--- config.mk ---
export PLATFORM = ihp-sg13g2
export DESIGN_NAME = alu_multicycle
export DESIGN_NICKNAME = d
export VERILOG_FILES = /design/src/rtl/alu_multicycle.sv
export SDC_FILE = /design/constraint.sdc
export NUM_CORES = 1
export LEC_CHECK = 0
export ABC_AREA = 0
export BUFFER_PORTS_ARGS = -buffer_cell sg13g2_buf_4
export CORE_MARGIN = 17
export CORE_UTILIZATION = 55
export CTS_BUF_LIST = sg13g2_buf_8
export DETAILED_ROUTE_END_ITERATION = 7
export GPL_ROUTABILITY_DRIVEN = 0
export PLACE_DENSITY = 0.75
export SLEW_MARGIN = 40
export SYNTH_ARGS = -nofsm -noshare
export SYNTH_HDL_FRONTEND = slang
export SYNTH_SLANG_ARGS = --single-unit
export TNS_END_PERCENT = 50
--- constraint.sdc ---
create_clock -name clk -period 4.7 [get_ports clk]
set_clock_uncertainty 0.2 [all_clocks]
set_input_delay 1.175 -clock clk [delete_from_list [all_inputs] [get_ports clk]]
set_output_delay 1.175 -clock clk [all_outputs]
set_load 0.05 [all_outputs]
--- src/rtl/alu_multicycle.sv ---
// Multicycle ALU: single-cycle ADD/SUB/logic/SLT/MOV and a WIDTH-step shift-add MUL,
// valid/ready handshaked, with synchronous kill and asynchronous reset.
module alu_multicycle #(
  parameter int WIDTH = 32,
  parameter int CNT_W = $clog2(WIDTH) + 1
) (
  input  logic             clk,
  input  logic             reset,
  input  logic             in_valid,
  output logic             in_ready,
  input  logic [2:0]       op,
  input  logic [WIDTH-1:0] src1,
  input  logic [WIDTH-1:0] src2,
  input  logic             kill,
  output logic             out_valid,
  input  logic             out_ready,
  output logic [WIDTH-1:0] result,
  output logic             zero,
  output logic             overflow,
  output logic             busy
);

  typedef enum logic [1:0] {IDLE, BUSY, DONE} state_e;
  typedef enum logic [2:0] {
    OP_ADD = 3'd0, OP_SUB = 3'd1, OP_AND = 3'd2, OP_OR  = 3'd3,
    OP_XOR = 3'd4, OP_SLT = 3'd5, OP_MOV = 3'd6, OP_MUL = 3'd7
  } op_e;

  state_e               state_q, state_d;
  logic [CNT_W-1:0]     cnt_q, cnt_d;
  logic [WIDTH-1:0]     result_q, result_d;
  logic                 zero_q, zero_d;
  logic                 ovf_q, ovf_d;
  logic [2*WIDTH-1:0]   mcand_q, mcand_d;
  logic [WIDTH-1:0]     mplier_q, mplier_d;
  logic [2*WIDTH-1:0]   acc_q, acc_d;

  logic [WIDTH-1:0]     sum, diff, alu_res;
  logic                 alu_ovf;
  logic [2*WIDTH-1:0]   acc_sum;

  always_comb begin
    sum     = src1 + src2;
    diff    = src1 - src2;
    alu_res = '0;
    alu_ovf = 1'b0;
    case (op)
      OP_ADD: begin
        alu_res = sum;
        alu_ovf = (src1[WIDTH-1] == src2[WIDTH-1]) && (sum[WIDTH-1] != src1[WIDTH-1]);
      end
      OP_SUB: begin
        alu_res = diff;
        alu_ovf = (src1[WIDTH-1] != src2[WIDTH-1]) && (diff[WIDTH-1] != src1[WIDTH-1]);
      end
      OP_AND:  alu_res = src1 & src2;
      OP_OR:   alu_res = src1 | src2;
      OP_XOR:  alu_res = src1 ^ src2;
      OP_SLT:  alu_res = {{(WIDTH-1){1'b0}}, ($signed(src1) < $signed(src2))};
      OP_MOV:  alu_res = src1;
      default: alu_res = '0;
    endcase
  end

  assign acc_sum = acc_q + (mplier_q[0] ? mcand_q : '0);

  always_comb begin
    state_d  = state_q;
    cnt_d    = cnt_q;
    result_d = result_q;
    zero_d   = zero_q;
    ovf_d    = ovf_q;
    mcand_d  = mcand_q;
    mplier_d = mplier_q;
    acc_d    = acc_q;
    if (kill) begin
      // Abort discards the partial product but keeps the visible result/flags.
      state_d  = IDLE;
      cnt_d    = '0;
      mcand_d  = '0;
      mplier_d = '0;
      acc_d    = '0;
    end else begin
      case (state_q)
        IDLE: begin
          if (in_valid) begin
            if (op == OP_MUL) begin
              state_d  = BUSY;
              cnt_d    = CNT_W'(WIDTH);
              mcand_d  = {{WIDTH{1'b0}}, src1};
              mplier_d = src2;
              acc_d    = '0;
            end else begin
              state_d  = DONE;
              result_d = alu_res;
              zero_d   = (alu_res == '0);
              ovf_d    = alu_ovf;
            end
          end
        end
        BUSY: begin
          acc_d    = acc_sum;
          mcand_d  = mcand_q << 1;
          mplier_d = mplier_q >> 1;
          cnt_d    = cnt_q - CNT_W'(1);
          if (cnt_q == CNT_W'(1)) begin
            state_d  = DONE;
            result_d = acc_sum[WIDTH-1:0];
            zero_d   = (acc_sum[WIDTH-1:0] == '0);
            ovf_d    = |acc_sum[2*WIDTH-1:WIDTH];
          end
        end
        DONE: begin
          if (out_ready) state_d = IDLE;
        end
        default: state_d = IDLE;
      endcase
    end
  end

  always_ff @(posedge clk or posedge reset) begin
    if (reset) begin
      state_q  <= IDLE;
      cnt_q    <= '0;
      result_q <= '0;
      zero_q   <= 1'b1;
      ovf_q    <= 1'b0;
      mcand_q  <= '0;
      mplier_q <= '0;
      acc_q    <= '0;
    end else begin
      state_q  <= state_d;
      cnt_q    <= cnt_d;
      result_q <= result_d;
      zero_q   <= zero_d;
      ovf_q    <= ovf_d;
      mcand_q  <= mcand_d;
      mplier_q <= mplier_d;
      acc_q    <= acc_d;
    end
  end

  assign in_ready  = (state_q == IDLE);
  assign busy      = (state_q != IDLE);
  assign out_valid = (state_q == DONE);
  assign result    = result_q;
  assign zero      = zero_q;
  assign overflow  = ovf_q;

endmodule

==> insert_results.sql, run 1 <==
INSERT INTO impl_metrics (metric_group, metric, value, unit) VALUES
('grt', 'grt_max_degree', '9', ''),
('clocking', 'clock_tree.htree_level_count', '2', ''),
('clocking', 'tritoncts', 'done', ''),
('synth', 'yosys_warnings', '1', ''),
('sta', 'relSlewSlack', '83.10', '%'),
('placed_design', 'buffer_ports.inserted', '108', ''),
('synth', 'synth_seq_area_share', '24.33', '%'),
('power', 'design_power_total', '4.693', 'mW'),
('run_status', 'outcome', 'complete, no violations', ''),
('clocking', 'worst_setup_hold_path_clk_slew', '30', 'ps'),
('synth', 'ys_ff_latch', '202', ''),
('synth', 'yosys.area_share.xor_xnor', '5.566', '%'),
('critical_path', 'worst_r2r_end', 'overflow', ''),
('critical_path', 'worstSetupPathType', 'primary input to register', ''),
('floorplanning', 'dieArea', '0.09362', 'mm²'),
('hold_path', 'hold_path.startpoint', 'result[23]', ''),
('route', 'metal3RoutedLength', '44.26', 'mm'),
('sta', 'tightest_slew', '423.8', 'ps'),
('synth', 'yosys_most_used_dff', 'sg13g2_dfrbpq_1', ''),
('finish', 'mostFrequentLayoutCell', 'sg13g2_nand2_1', ''),
('route', 'via_per_inst', '7.005', ''),
('sta', 'final_min_period_over_clock_period', '92.03', '%'),
('floorplanning', 'initial_core_util', '55.80', '%'),
('clocking', 'post_cts.repair.setup_buffers', '0', ''),
('power', 'power-per-cell-area', '111.8', 'mW/mm²'),
('floorplanning', 'die_y', '306.0', 'µm'),
('clocking', 'clk_root_buffer_cell', 'sg13g2_buf_8', ''),
('synth', 'yosys.cell_types.count', '35', ''),
('sta', 'max_clock_freq', '231.2', 'MHz'),
('hold_path', 'holdPathStages', '2', ''),
('synth', 'main_combinational_cell_family_by_area_after_synthesis', 'simple AND/OR/NAND/NOR gates', ''),
('clocking', 'clock_latency_on_the_worst_skew_pair', '280', 'ps'),
('floorplanning', 'floorplan.core_area', '0.07291', 'mm²'),
('placed_design', 'hpwl', '81.21', 'mm'),
('clocking', 'post_cts_resize_count', '0', ''),
('route', 'ant_nets', '0', ''),
('route', 'top_signal_layer_used', 'Metal5', ''),
('synth', 'post_synth_mux_area_share', '1.650', '%'),
('route', 'drt_first_pass_iters', '5', ''),
('job', 'cap_viol_max_count', '0', ''),
('critical_path', 'start_kind', 'primary input', ''),
('finish', 'synthToLayoutAreaGrowth', '3.171', '%'),
('sta', 'finalWorstSetupSlack', '374.7', 'ps'),
('route', 'drtIter0Drc', '2247', ''),
('synth', 'synth_compound_gate_area_share', '25.38', '%'),
('finish', 'num_antenna_cells', '0', ''),
('critical_path', 'critical_path_arrival', '4260', 'ps'),
('route', 'via_count', '25230', ''),
('floorplanning', 'die_width', '306.0', 'µm'),
('finish', 'top_library_cells_by_usage_in_the_layout_fill_and_taps_aside', 'sg13g2_nand2_1, sg13g2_buf_1, sg13g2_a21oi_1, sg13g2_o21ai_1, sg13g2_nor2_1', ''),
('floorplanning', 'ios', '109', ''),
('route', 'avgRoutedWirePerCell', '27.54', 'µm'),
('sta', 'setup-tns-final', '0', 'ps'),
('finish', 'final_layout_size_suffix_gt1_share', '4.610', '%'),
('synth', 'synth_largest_area_cell', 'sg13g2_dfrbpq_1', ''),
('power', 'static_leakage_power', '2113', 'nW'),
('sta', 'min_period', '4325', 'ps'),
('sta', 'fanout_violations', '0', ''),
('synth', 'synth_area', '0.04069', 'mm²'),
('floorplanning', 'floorplan.rows', '71', ''),
('critical_path', 'ff2ff_path_depth', '19', ''),
('finish', 'layout.filler_cells', '4156', ''),
('clocking', 'count_of_hold_buffers_inserted_by_post_cts_repair', '0', ''),
('clocking', 'cts_buffers', '31', ''),
('power', 'ir_drop', '2.781', 'mV'),
('synth', 'synth.avg_cell_area', '11.50', 'µm²'),
('grt', 'grt_pass1_vias', '23730', ''),
('placed_design', 'dp_slack', '165.5', 'ps'),
('grt', 'grt_antenna_before_repair', '0', ''),
('floorplanning', 'nWellTaps', '0', ''),
('critical_path', 'timing.critical_path.required', '4630', 'ps');
## synth_stat cells, drive strengths merged (20+ instances only)
library cell and number:
nor4 62, o21ai 360, a21o 84, a22oi 139
nand2b 70, nor3 72, mux2 37, and2 87
a221oi 75, or2 57, nand2 458, nor2 320
a21oi 372, nor2b 118, xor2 67, buf 458
nand4 43, xnor2 89, nand3 117, inv 164
dfrbpq 202, and3 20
## metal layers
layer   vias to the layer above  track usage (%)
Metal5                        -                0
Metal4                       20           0.9643
Metal3                     1316            21.35
Metal2                    11590            32.46
Metal1                    12300                -
## through the flow
stage          instances  utilization [%]  hold slack [ps]  cell area (µm²)
2_1_floorplan       3539                -            73.33            40690
3_3_place_gp        3566            56.48            71.91            41180
3_5_place_dp        3566            56.48            88.43            41180
4_1_cts             3601            57.57            98.98            41980
5_1_grt             3601            57.57            112.2            41980
6_report            3601            57.57            93.67            41980
## cell type report
type | instances | area [µm²] | share of cell area, %
Multi-Input combinational cell | 2715 | 26070 | 62.11
Inverter | 164 | 899.9 | 2.144
Timing Repair Buffer | 485 | 4315 | 10.28
Sequential cell | 202 | 9896 | 23.57
Clock inverter | 2 | 16.33 | 0.03890
Clock buffer | 33 | 778.4 | 1.854
## power by group
group          switching, mW  internal, mW  total [mW]
sequential            0.0784          2.50        2.58
combinational          0.743         0.391        1.13
clock                  0.460         0.520       0.982
## cells by family after synthesis
kind of cell | count (synthesis)
buffers and inverters | 622
AOI/OAI and AO/OA | 1030
and+or+nand+nor | 1492
xor gates and xnor gates | 156
DFF | 202
muxes | 37
## worst max-delay path, stage by stage
cell and delay (ps):
sg13g2_buf_4 70, sg13g2_buf_1 140, sg13g2_a22oi_1 140, sg13g2_or4_1 190, sg13g2_nand3_1 140, sg13g2_a221oi_1 260, sg13g2_buf_1 180, sg13g2_o21ai_1 170
sg13g2_a21oi_1 250, sg13g2_nand2b_1 100, sg13g2_a21oi_1 150, sg13g2_a21o_1 120, sg13g2_a21oi_1 70, sg13g2_nor4_1 280, sg13g2_nand4_1 180, sg13g2_nor4_1 190
sg13g2_nand4_1 190, sg13g2_nor4_2 150, sg13g2_a221oi_1 110
## how the worst max path moves through the flow
stage | from | to | cells past startpoint
after CTS | src2[1] | zero | 19
after global placement | src2[1] | zero | 18
after global routing | src2[1] | zero | 19
final | src2[1] | zero | 19
after floorplan | src2[9] | result[31] | 21
after detailed placement | src2[1] | zero | 19
## sequential cells by signal (all words and copies together) (netlist names)
signal	count
state_q	2
mplier_q	32
zero	1
result	32
acc_q	64
overflow	1
mcand_q	64
cnt_q	6
No activity file was read; power rests on OpenSTA's default activity.
==> run 2, diff against run 1 <==
- ABC_AREA: 0 -> 1
- PLACE_DENSITY: 0.75 -> 0.76
==> run 2 against run 1 <==
- final cell count down 23%
- final area down 23%
- via count down 32%
- global-route usage down 1.3 points
- critical path depth up 32
- combinational power down 8%
- flip-flop and latch count unchanged
- setup slack worse by 130 ps
- sequential share of layout area up 7.0 points
==> insert_results.sql, run 2 <==
INSERT INTO impl_metrics (metric_group, metric, value, unit) VALUES
('synth', 'synth_seq_area_share', '33.04', '%'),
('sta', 'relSlewSlack', '74.33', '%'),
('synth', 'synth_largest_area_cell', 'sg13g2_dfrbpq_1', ''),
('placed_design', 'place_inst', '2715', ''),
('synth', 'ys_ff_latch', '202', ''),
('synth', 'yosys_most_used_dff', 'sg13g2_dfrbpq_1', ''),
('synth', 'main_combinational_cell_family_by_area_after_synthesis', 'simple AND/OR/NAND/NOR gates', ''),
('synth', 'yosys.area_share.xor_xnor', '2.472', '%'),
('synth', 'mappedNetlistNets', '2637', ''),
('floorplanning', 'initial_core_util', '55.80', '%'),
('sta', 'drv_slew', '0', ''),
('grt', 'grt_max_degree', '9', ''),
('finish', 'layout.nets', '2825', ''),
('clocking', 'ctsLongestPathBuffers', '3', ''),
('power', 'power.share.clock', '21.0', '%'),
('route', 'ant_nets', '0', ''),
('clocking', 'clock_sinks', '202', ''),
('sta', 'tightest_slew', '643.8', 'ps'),
('sta', 'max_clock_freq', '224.4', 'MHz'),
('finish', 'synthToLayoutAreaGrowth', '8.080', '%'),
('synth', 'yosys.cell_types.count', '35', ''),
('power', 'power.switching_fraction', '26.33', '%'),
('route', 'metal4WireLength', '3.591', 'mm'),
('floorplanning', 'ios', '109', ''),
('hold_path', 'min-delay-path-class', 'register to register', ''),
('floorplanning', 'floorplan.core_area', '0.05368', 'mm²'),
('critical_path', 'critical-path-slowest-cell', 'sg13g2_nand3_1', ''),
('synth', 'yosys_warnings', '1', ''),
('critical_path', 'start_kind', 'primary input', ''),
('grt', 'grt-ovfl-total', '0', ''),
('floorplanning', 'nWellTaps', '0', ''),
('critical_path', 'worstPathMaxFanout', '4', ''),
('finish', 'mostFrequentLayoutCell', 'sg13g2_nand2_1', ''),
('power', 'p_sw', '1.235', 'mW'),
('route', 'metal2_routed_wirelength_after_detailed_routing', '32.71', 'mm'),
('route', 'via_per_inst', '6.209', ''),
('sta', 'timing.final.setup_violations', '0', ''),
('route', 'detail_route.drc_violations', '0', ''),
('synth', 'synth_compound_gate_area_share', '19.93', '%'),
('clocking', 'worst_setup_hold_path_clk_slew', '30', 'ps'),
('route', 'drt_first_pass_iters', '5', ''),
('sta', 'timing.hold.ws', '88.23', 'ps'),
('synth', 'synthTopCellsByArea', 'sg13g2_dfrbpq_1, sg13g2_nand2_1, sg13g2_o21ai_1', ''),
('power', 'static_leakage_power', '1472', 'nW'),
('route', 'metal3RoutedLength', '30.71', 'mm'),
('route', 'top_signal_layer_used', 'Metal5', ''),
('route', 'drtIter0Drc', '1294', ''),
('clocking', 'cts_buffers', '31', ''),
('route', 'avgRoutedWirePerCell', '24.31', 'µm'),
('grt', 'grt_pass1_vias', '16740', ''),
('grt', 'grt_pass1_wl', '106.5', 'mm'),
('route', 'aggregate_routed_wire_length', '67.03', 'mm'),
('critical_path', 'setup.worst_path.end_class', 'register', ''),
('critical_path', 'worstSetupPathType', 'primary input to register', ''),
('synth', 'synth_area', '0.02995', 'mm²'),
('synth', 'yosys-top-cells-count', 'sg13g2_nand2_1, sg13g2_inv_1, sg13g2_o21ai_1, sg13g2_nor2_1, sg13g2_a21oi_1', ''),
('sta', 'finalHoldViolCount', '0', ''),
('route', 'via_count', '17120', ''),
('clocking', 'tritoncts', 'done', ''),
('finish', 'final_core_util', '60.31', '%'),
('synth', 'synth.most_common_cell', 'sg13g2_nand2_1', ''),
('clocking', 'clk_root_buffer_cell', 'sg13g2_buf_8', ''),
('synth', 'synthSimpleGateAreaFrac', '32.54', '%'),
('clocking', 'clock_tree.htree_level_count', '2', ''),
('finish', 'final_layout_size_suffix_gt1_share', '14.18', '%'),
('critical_path', 'reg2reg_slack', '430', 'ps'),
('floorplanning', 'dieArea', '0.07149', 'mm²'),
('finish', 'stdcell_count', '2757', ''),
('floorplanning', 'die_y', '267.4', 'µm'),
('finish', 'reg_top3', 'acc_q x64, mcand_q x64', ''),
('run_status', 'outcome', 'complete, no violations', ''),
('critical_path', 'worst_path_largest_cell_delay', '170', 'ps'),
('synth', 'postSynthCellCount', '2565', ''),
('clocking', 'clock_latency_on_the_worst_skew_pair', '280', 'ps'),
('sta', 'rsz0062_at_grt', 'true', ''),
('power', 'design_power_total', '4.689', 'mW'),
('power', 'p_seq_share', '56.8', '%'),
('critical_path', 'timing.critical_path.required', '4660', 'ps'),
('placed_design', 'hpwl', '55.31', 'mm'),
('critical_path', 'dominant_cell_type_by_count_on_the_critical_path', 'sg13g2_nand2_2', ''),
('critical_path', 'critical_path_arrival', '4420', 'ps'),
('finish', 'top_library_cells_by_usage_in_the_layout_fill_and_taps_aside', 'sg13g2_nand2_1, sg13g2_inv_1, sg13g2_o21ai_1, sg13g2_nor2_1, sg13g2_a21oi_1', ''),
('floorplanning', 'floorplan.rows', '61', ''),
('sta', 'min_period', '4457', 'ps'),
('grt', 'grt_antenna_before_repair', '0', ''),
('power', 'power-per-cell-area', '144.8', 'mW/mm²'),
('grt', 'grt.total_usage', '12.08', '%'),
('placed_design', 'buffer_ports.inserted', '108', ''),
('clocking', 'count_of_hold_buffers_inserted_by_post_cts_repair', '0', ''),
('synth', 'post_synth_mux_area_share', '0.2423', '%'),
('sta', 'fanout_violations', '0', ''),
('sta', 'final_min_period_over_clock_period', '94.83', '%'),
('power', 'p_int', '3.453', 'mW'),
('power', 'pwr-share-comb', '22.2', '%'),
('synth', 'synth.avg_cell_area', '11.68', 'µm²'),
('finish', 'num_antenna_cells', '0', ''),
('job', 'cap_viol_max_count', '0', ''),
('power', 'ir_drop', '2.968', 'mV'),
('floorplanning', 'die_width', '267.4', 'µm'),
('synth', 'synth_top_cell_area_share', '33.04', '%');
-- run 2: power groups by stage --
stage / logic [mW] / registers [mW] / clock network, mW
after global routing: 1.13 / 2.68 / 1.05
final: 1.04 / 2.67 / 0.983
after floorplan: 0.519 / 2.83 / 0
after detailed placement: 1.03 / 2.69 / 0
after global placement: 1.01 / 2.69 / 0
after CTS: 1.04 / 2.66 / 0.981
-- run 2: repair_timing --
item,4_1_cts,5_1_grt
setup buffers,0,5
endpoints found under the setup margin,0,4
resized for setup,0,9
-- run 2: through the flow --
stage / setup TNS [ps] / worst slack (ps) / cell area, µm²
2_1_floorplan: 0 / 565.4 / 29960
3_3_place_gp: 0 / 22.37 / 31480
3_5_place_dp: 0 / 0.7256 / 31480
4_1_cts: 0 / 292.0 / 32290
5_1_grt: -55.53 / -45.32 / 32370
6_report: 0 / 243.0 / 32370
-- run 2: final cells by class --
type / count / area, µm²
sequential: 202 / 9896
multi-input combinational: 1839 / 16580
inverter: 389 / 2195
timing repair buffer: 290 / 2889
clock buffer: 34 / 802.0
clock inverter: 3 / 16.33
fill: 3050 / 21300
-- run 2: worst max-delay path, delay by kind of cell --
family / cells / cell delay [ps]
AO/OA/AOI/OAI: 5 / 500
buffers and inverters: 2 / 120
AND/OR/NAND/NOR: 44 / 2610
-- run 2: path summary, 6_finish.rpt --
check | start | endpoint | cells after the start
hold / removal | mplier_q[7] | mplier_q[7] | 2
setup / recovery | src1[1] | overflow | 51
setup reg to reg | mplier_q[0] | overflow | 47
max in group asynchronous | reset | result[6] | 6
min in group asynchronous | reset | mplier_q[7] | 2
hold reg to reg | mplier_q[7] | mplier_q[7] | 2
-- run 2: cells by family (layout without fill, tap and decap cells) --
family                    count (synthesis)  count (layout)
AOI/OAI and AO/OA                       627             627
and+or+nand+nor                        1157            1157
muxes                                     4               4
buffers and inverters                   524             716
xor gates and xnor gates                 51              51
DFF                                     202             202
-- run 2: layer usage --
metal	global-route usage, %	vias up
Metal5	0	-
Metal4	0.4508	8
Metal3	19.90	625
Metal2	28.96	7716
Metal1	-	8768
==> run 3, diff against run 2 <==
- CTS_BUF_LIST: sg13g2_buf_8 -> unset
- TNS_END_PERCENT: 50 -> 5
==> run 3 against run 2 <==
- clock power up 53%
- register-to-register slack improved by 40 ps
- sequential power is essentially flat
- non-clock buffer count rose by 1
- total power up 11%
- global-route usage increased by 0.12 points
- fmax fell by 0.40%
- sequential share of layout area fell by 0.57 points
- flip-flop and latch count did not move
- hold slack worse by 2.0 ps
- critical path type unchanged
==> insert_results.sql, run 3 (synthesis results as in run 2) <==
INSERT INTO impl_metrics (metric_group, metric, value, unit) VALUES
('run_status', 'outcome', 'complete, no violations', ''),
('clocking', 'clock_tree.htree_level_count', '2', ''),
('power', 'power-per-cell-area', '157.8', 'mW/mm²'),
('power', 'ir_drop', '3.318', 'mV'),
('critical_path', 'worst_path_largest_cell_delay', '180', 'ps'),
('sta', 'fanout_violations', '0', ''),
('sta', 'final_min_period_over_clock_period', '95.21', '%'),
('route', 'drtIter0Drc', '1266', ''),
('hold_path', 'hold_path.startpoint', 'mplier_q[7]', ''),
('route', 'aggregate_routed_wire_length', '67.56', 'mm'),
('floorplanning', 'nWellTaps', '0', ''),
('finish', 'layout.nets', '2826', ''),
('sta', 'min_period', '4475', 'ps'),
('floorplanning', 'floorplan.core_area', '0.05368', 'mm²'),
('clocking', 'clk_root_buffer_cell', 'sg13g2_buf_8', ''),
('hold_path', 'min-delay-path-class', 'register to register', ''),
('clocking', 'clock_latency_on_the_worst_skew_pair', '320', 'ps'),
('floorplanning', 'die_width', '267.4', 'µm'),
('grt', 'grt-ovfl-total', '0', ''),
('critical_path', 'critical-path-slowest-cell', 'sg13g2_nand4_1', ''),
('route', 'avgRoutedWirePerCell', '24.52', 'µm'),
('clocking', 'ctsLongestPathBuffers', '3', ''),
('clocking', 'worst_setup_hold_path_clk_slew', '30', 'ps'),
('route', 'via_per_inst', '6.262', ''),
('sta', 'max_clock_freq', '223.5', 'MHz'),
('critical_path', 'start_kind', 'primary input', ''),
('critical_path', 'timing.rr.start', 'mplier_q[0]', ''),
('route', 'via_count', '17250', ''),
('sta', 'finalHoldViolCount', '0', ''),
('critical_path', 'worstPathMaxFanout', '4', ''),
('clocking', 'clock_sinks', '202', ''),
('grt', 'grt_pass1_wl', '107.3', 'mm'),
('sta', 'drv_slew', '0', ''),
('finish', 'top_library_cells_by_usage_in_the_layout_fill_and_taps_aside', 'sg13g2_nand2_1, sg13g2_inv_1, sg13g2_o21ai_1, sg13g2_nor2_1, sg13g2_a21oi_1', ''),
('critical_path', 'setup.worst_path.end_class', 'register', ''),
('finish', 'mostFrequentLayoutCell', 'sg13g2_nand2_1', ''),
('floorplanning', 'floorplan.rows', '61', ''),
('finish', 'final_layout_size_suffix_gt1_share', '14.08', '%'),
('placed_design', 'hpwl', '55.31', 'mm'),
('hold_path', 'holdPathStages', '2', ''),
('critical_path', 'timing.critical_path.required', '4710', 'ps'),
('critical_path', 'worstSetupPathType', 'primary input to register', ''),
('critical_path', 'dominant_cell_type_by_count_on_the_critical_path', 'sg13g2_nand2_2', ''),
('finish', 'final_core_util', '61.45', '%'),
('power', 'static_leakage_power', '1456', 'nW'),
('grt', 'grt.total_usage', '12.20', '%'),
('power', 'design_power_total', '5.206', 'mW'),
('floorplanning', 'dieArea', '0.07149', 'mm²'),
('critical_path', 'timing.critical_path.from', 'src2[1]', ''),
('job', 'cap_viol_max_count', '0', ''),
('finish', 'reg_top3', 'acc_q x64, mcand_q x64', ''),
('grt', 'grt_pass1_vias', '16780', ''),
('floorplanning', 'ios', '109', ''),
('finish', 'num_antenna_cells', '0', ''),
('finish', 'synthToLayoutAreaGrowth', '10.12', '%'),
('grt', 'grt_max_degree', '9', ''),
('floorplanning', 'die_y', '267.4', 'µm'),
('clocking', 'tritoncts', 'done', ''),
('sta', 'timing.final.setup_violations', '0', ''),
('placed_design', 'buffer_ports.inserted', '108', ''),
('floorplanning', 'initial_core_util', '55.80', '%'),
('critical_path', 'ff2ff_path_depth', '47', ''),
('route', 'detail_route.drc_violations', '0', ''),
('sta', 'relSlewSlack', '74.51', '%'),
('clocking', 'cts_buffers', '31', ''),
('route', 'drt_first_pass_iters', '4', ''),
('grt', 'grt_antenna_before_repair', '0', ''),
('route', 'ant_nets', '0', ''),
('sta', 'tightest_slew', '639.2', 'ps'),
('critical_path', 'critical_path_arrival', '4480', 'ps');
[run 3: cell count changes in the layout (fill, tap and decap cells not counted), sizes merged]
cell and change:
buf +1, inv -3
[run 3: per-layer routing]
| layer | share of wire [%] | wire length, µm | up-vias | global-route usage, % |
|---|---|---|---|---|
| Metal5 | 0.0074 | 5 | - | 0 |
| Metal4 | 5.9 | 3994 | 4 | 0.4147 |
| Metal3 | 45 | 30670 | 675 | 19.87 |
| Metal2 | 49 | 32890 | 7802 | 29.58 |
| Metal1 | - | - | 8772 | - |
[run 3: layout make-up]
| cell class | count | area, µm² |
|---|---|---|
| repair buffers | 291 | 2896 |
| multi-input cells | 1839 | 16560 |
| fillers | 2995 | 20700 |
| inverters | 389 | 2195 |
| flip-flops and latches | 202 | 9896 |
| clock buffers | 34 | 1433 |
[run 3: timing repair]
action	in CTS	in global routing
gates resized for setup	0	6
setup buffers	0	6
hold buffers	0	0
endpoints found under the setup margin	0	3
[run 3: path summary, 6_finish.rpt]
check	to	slack, ps
max	zero	230
min	mplier_q[7]	90
max reg2reg	overflow	470
min reg2reg	mplier_q[7]	90
max in group asynchronous	cnt_q[2]	2300
min in group asynchronous	mplier_q[1]	970
[run 3: through the flow]
stage | cells | setup slack (ps) | hold slack, ps | area [µm²] | TNS, ps
after detailed placement | 2715 | 0.7256 | 80.18 | 31480 | 0
after floorplan | 2565 | 565.4 | 65.68 | 29960 | 0
after global routing | 2755 | -17.27 | 105.8 | 32980 | -30.30
after global placement | 2715 | 22.37 | 78.32 | 31480 | 0
after CTS | 2749 | 334.8 | 88.55 | 32910 | 0
final | 2755 | 225.3 | 86.19 | 32980 | 0
[run 3: critical path, delay by kind of cell]
kind	cells	cell delay [ps]
buffers and inverters	2	160
and+or+nand+nor	36	2790
AOI/OAI and AO/OA	4	360
[run 3: where the power goes]
group          internal, mW  total [mW]  switching, mW
combinational         0.342        1.04          0.699
sequential             2.58        2.67         0.0885
clock                 0.968        1.50          0.527
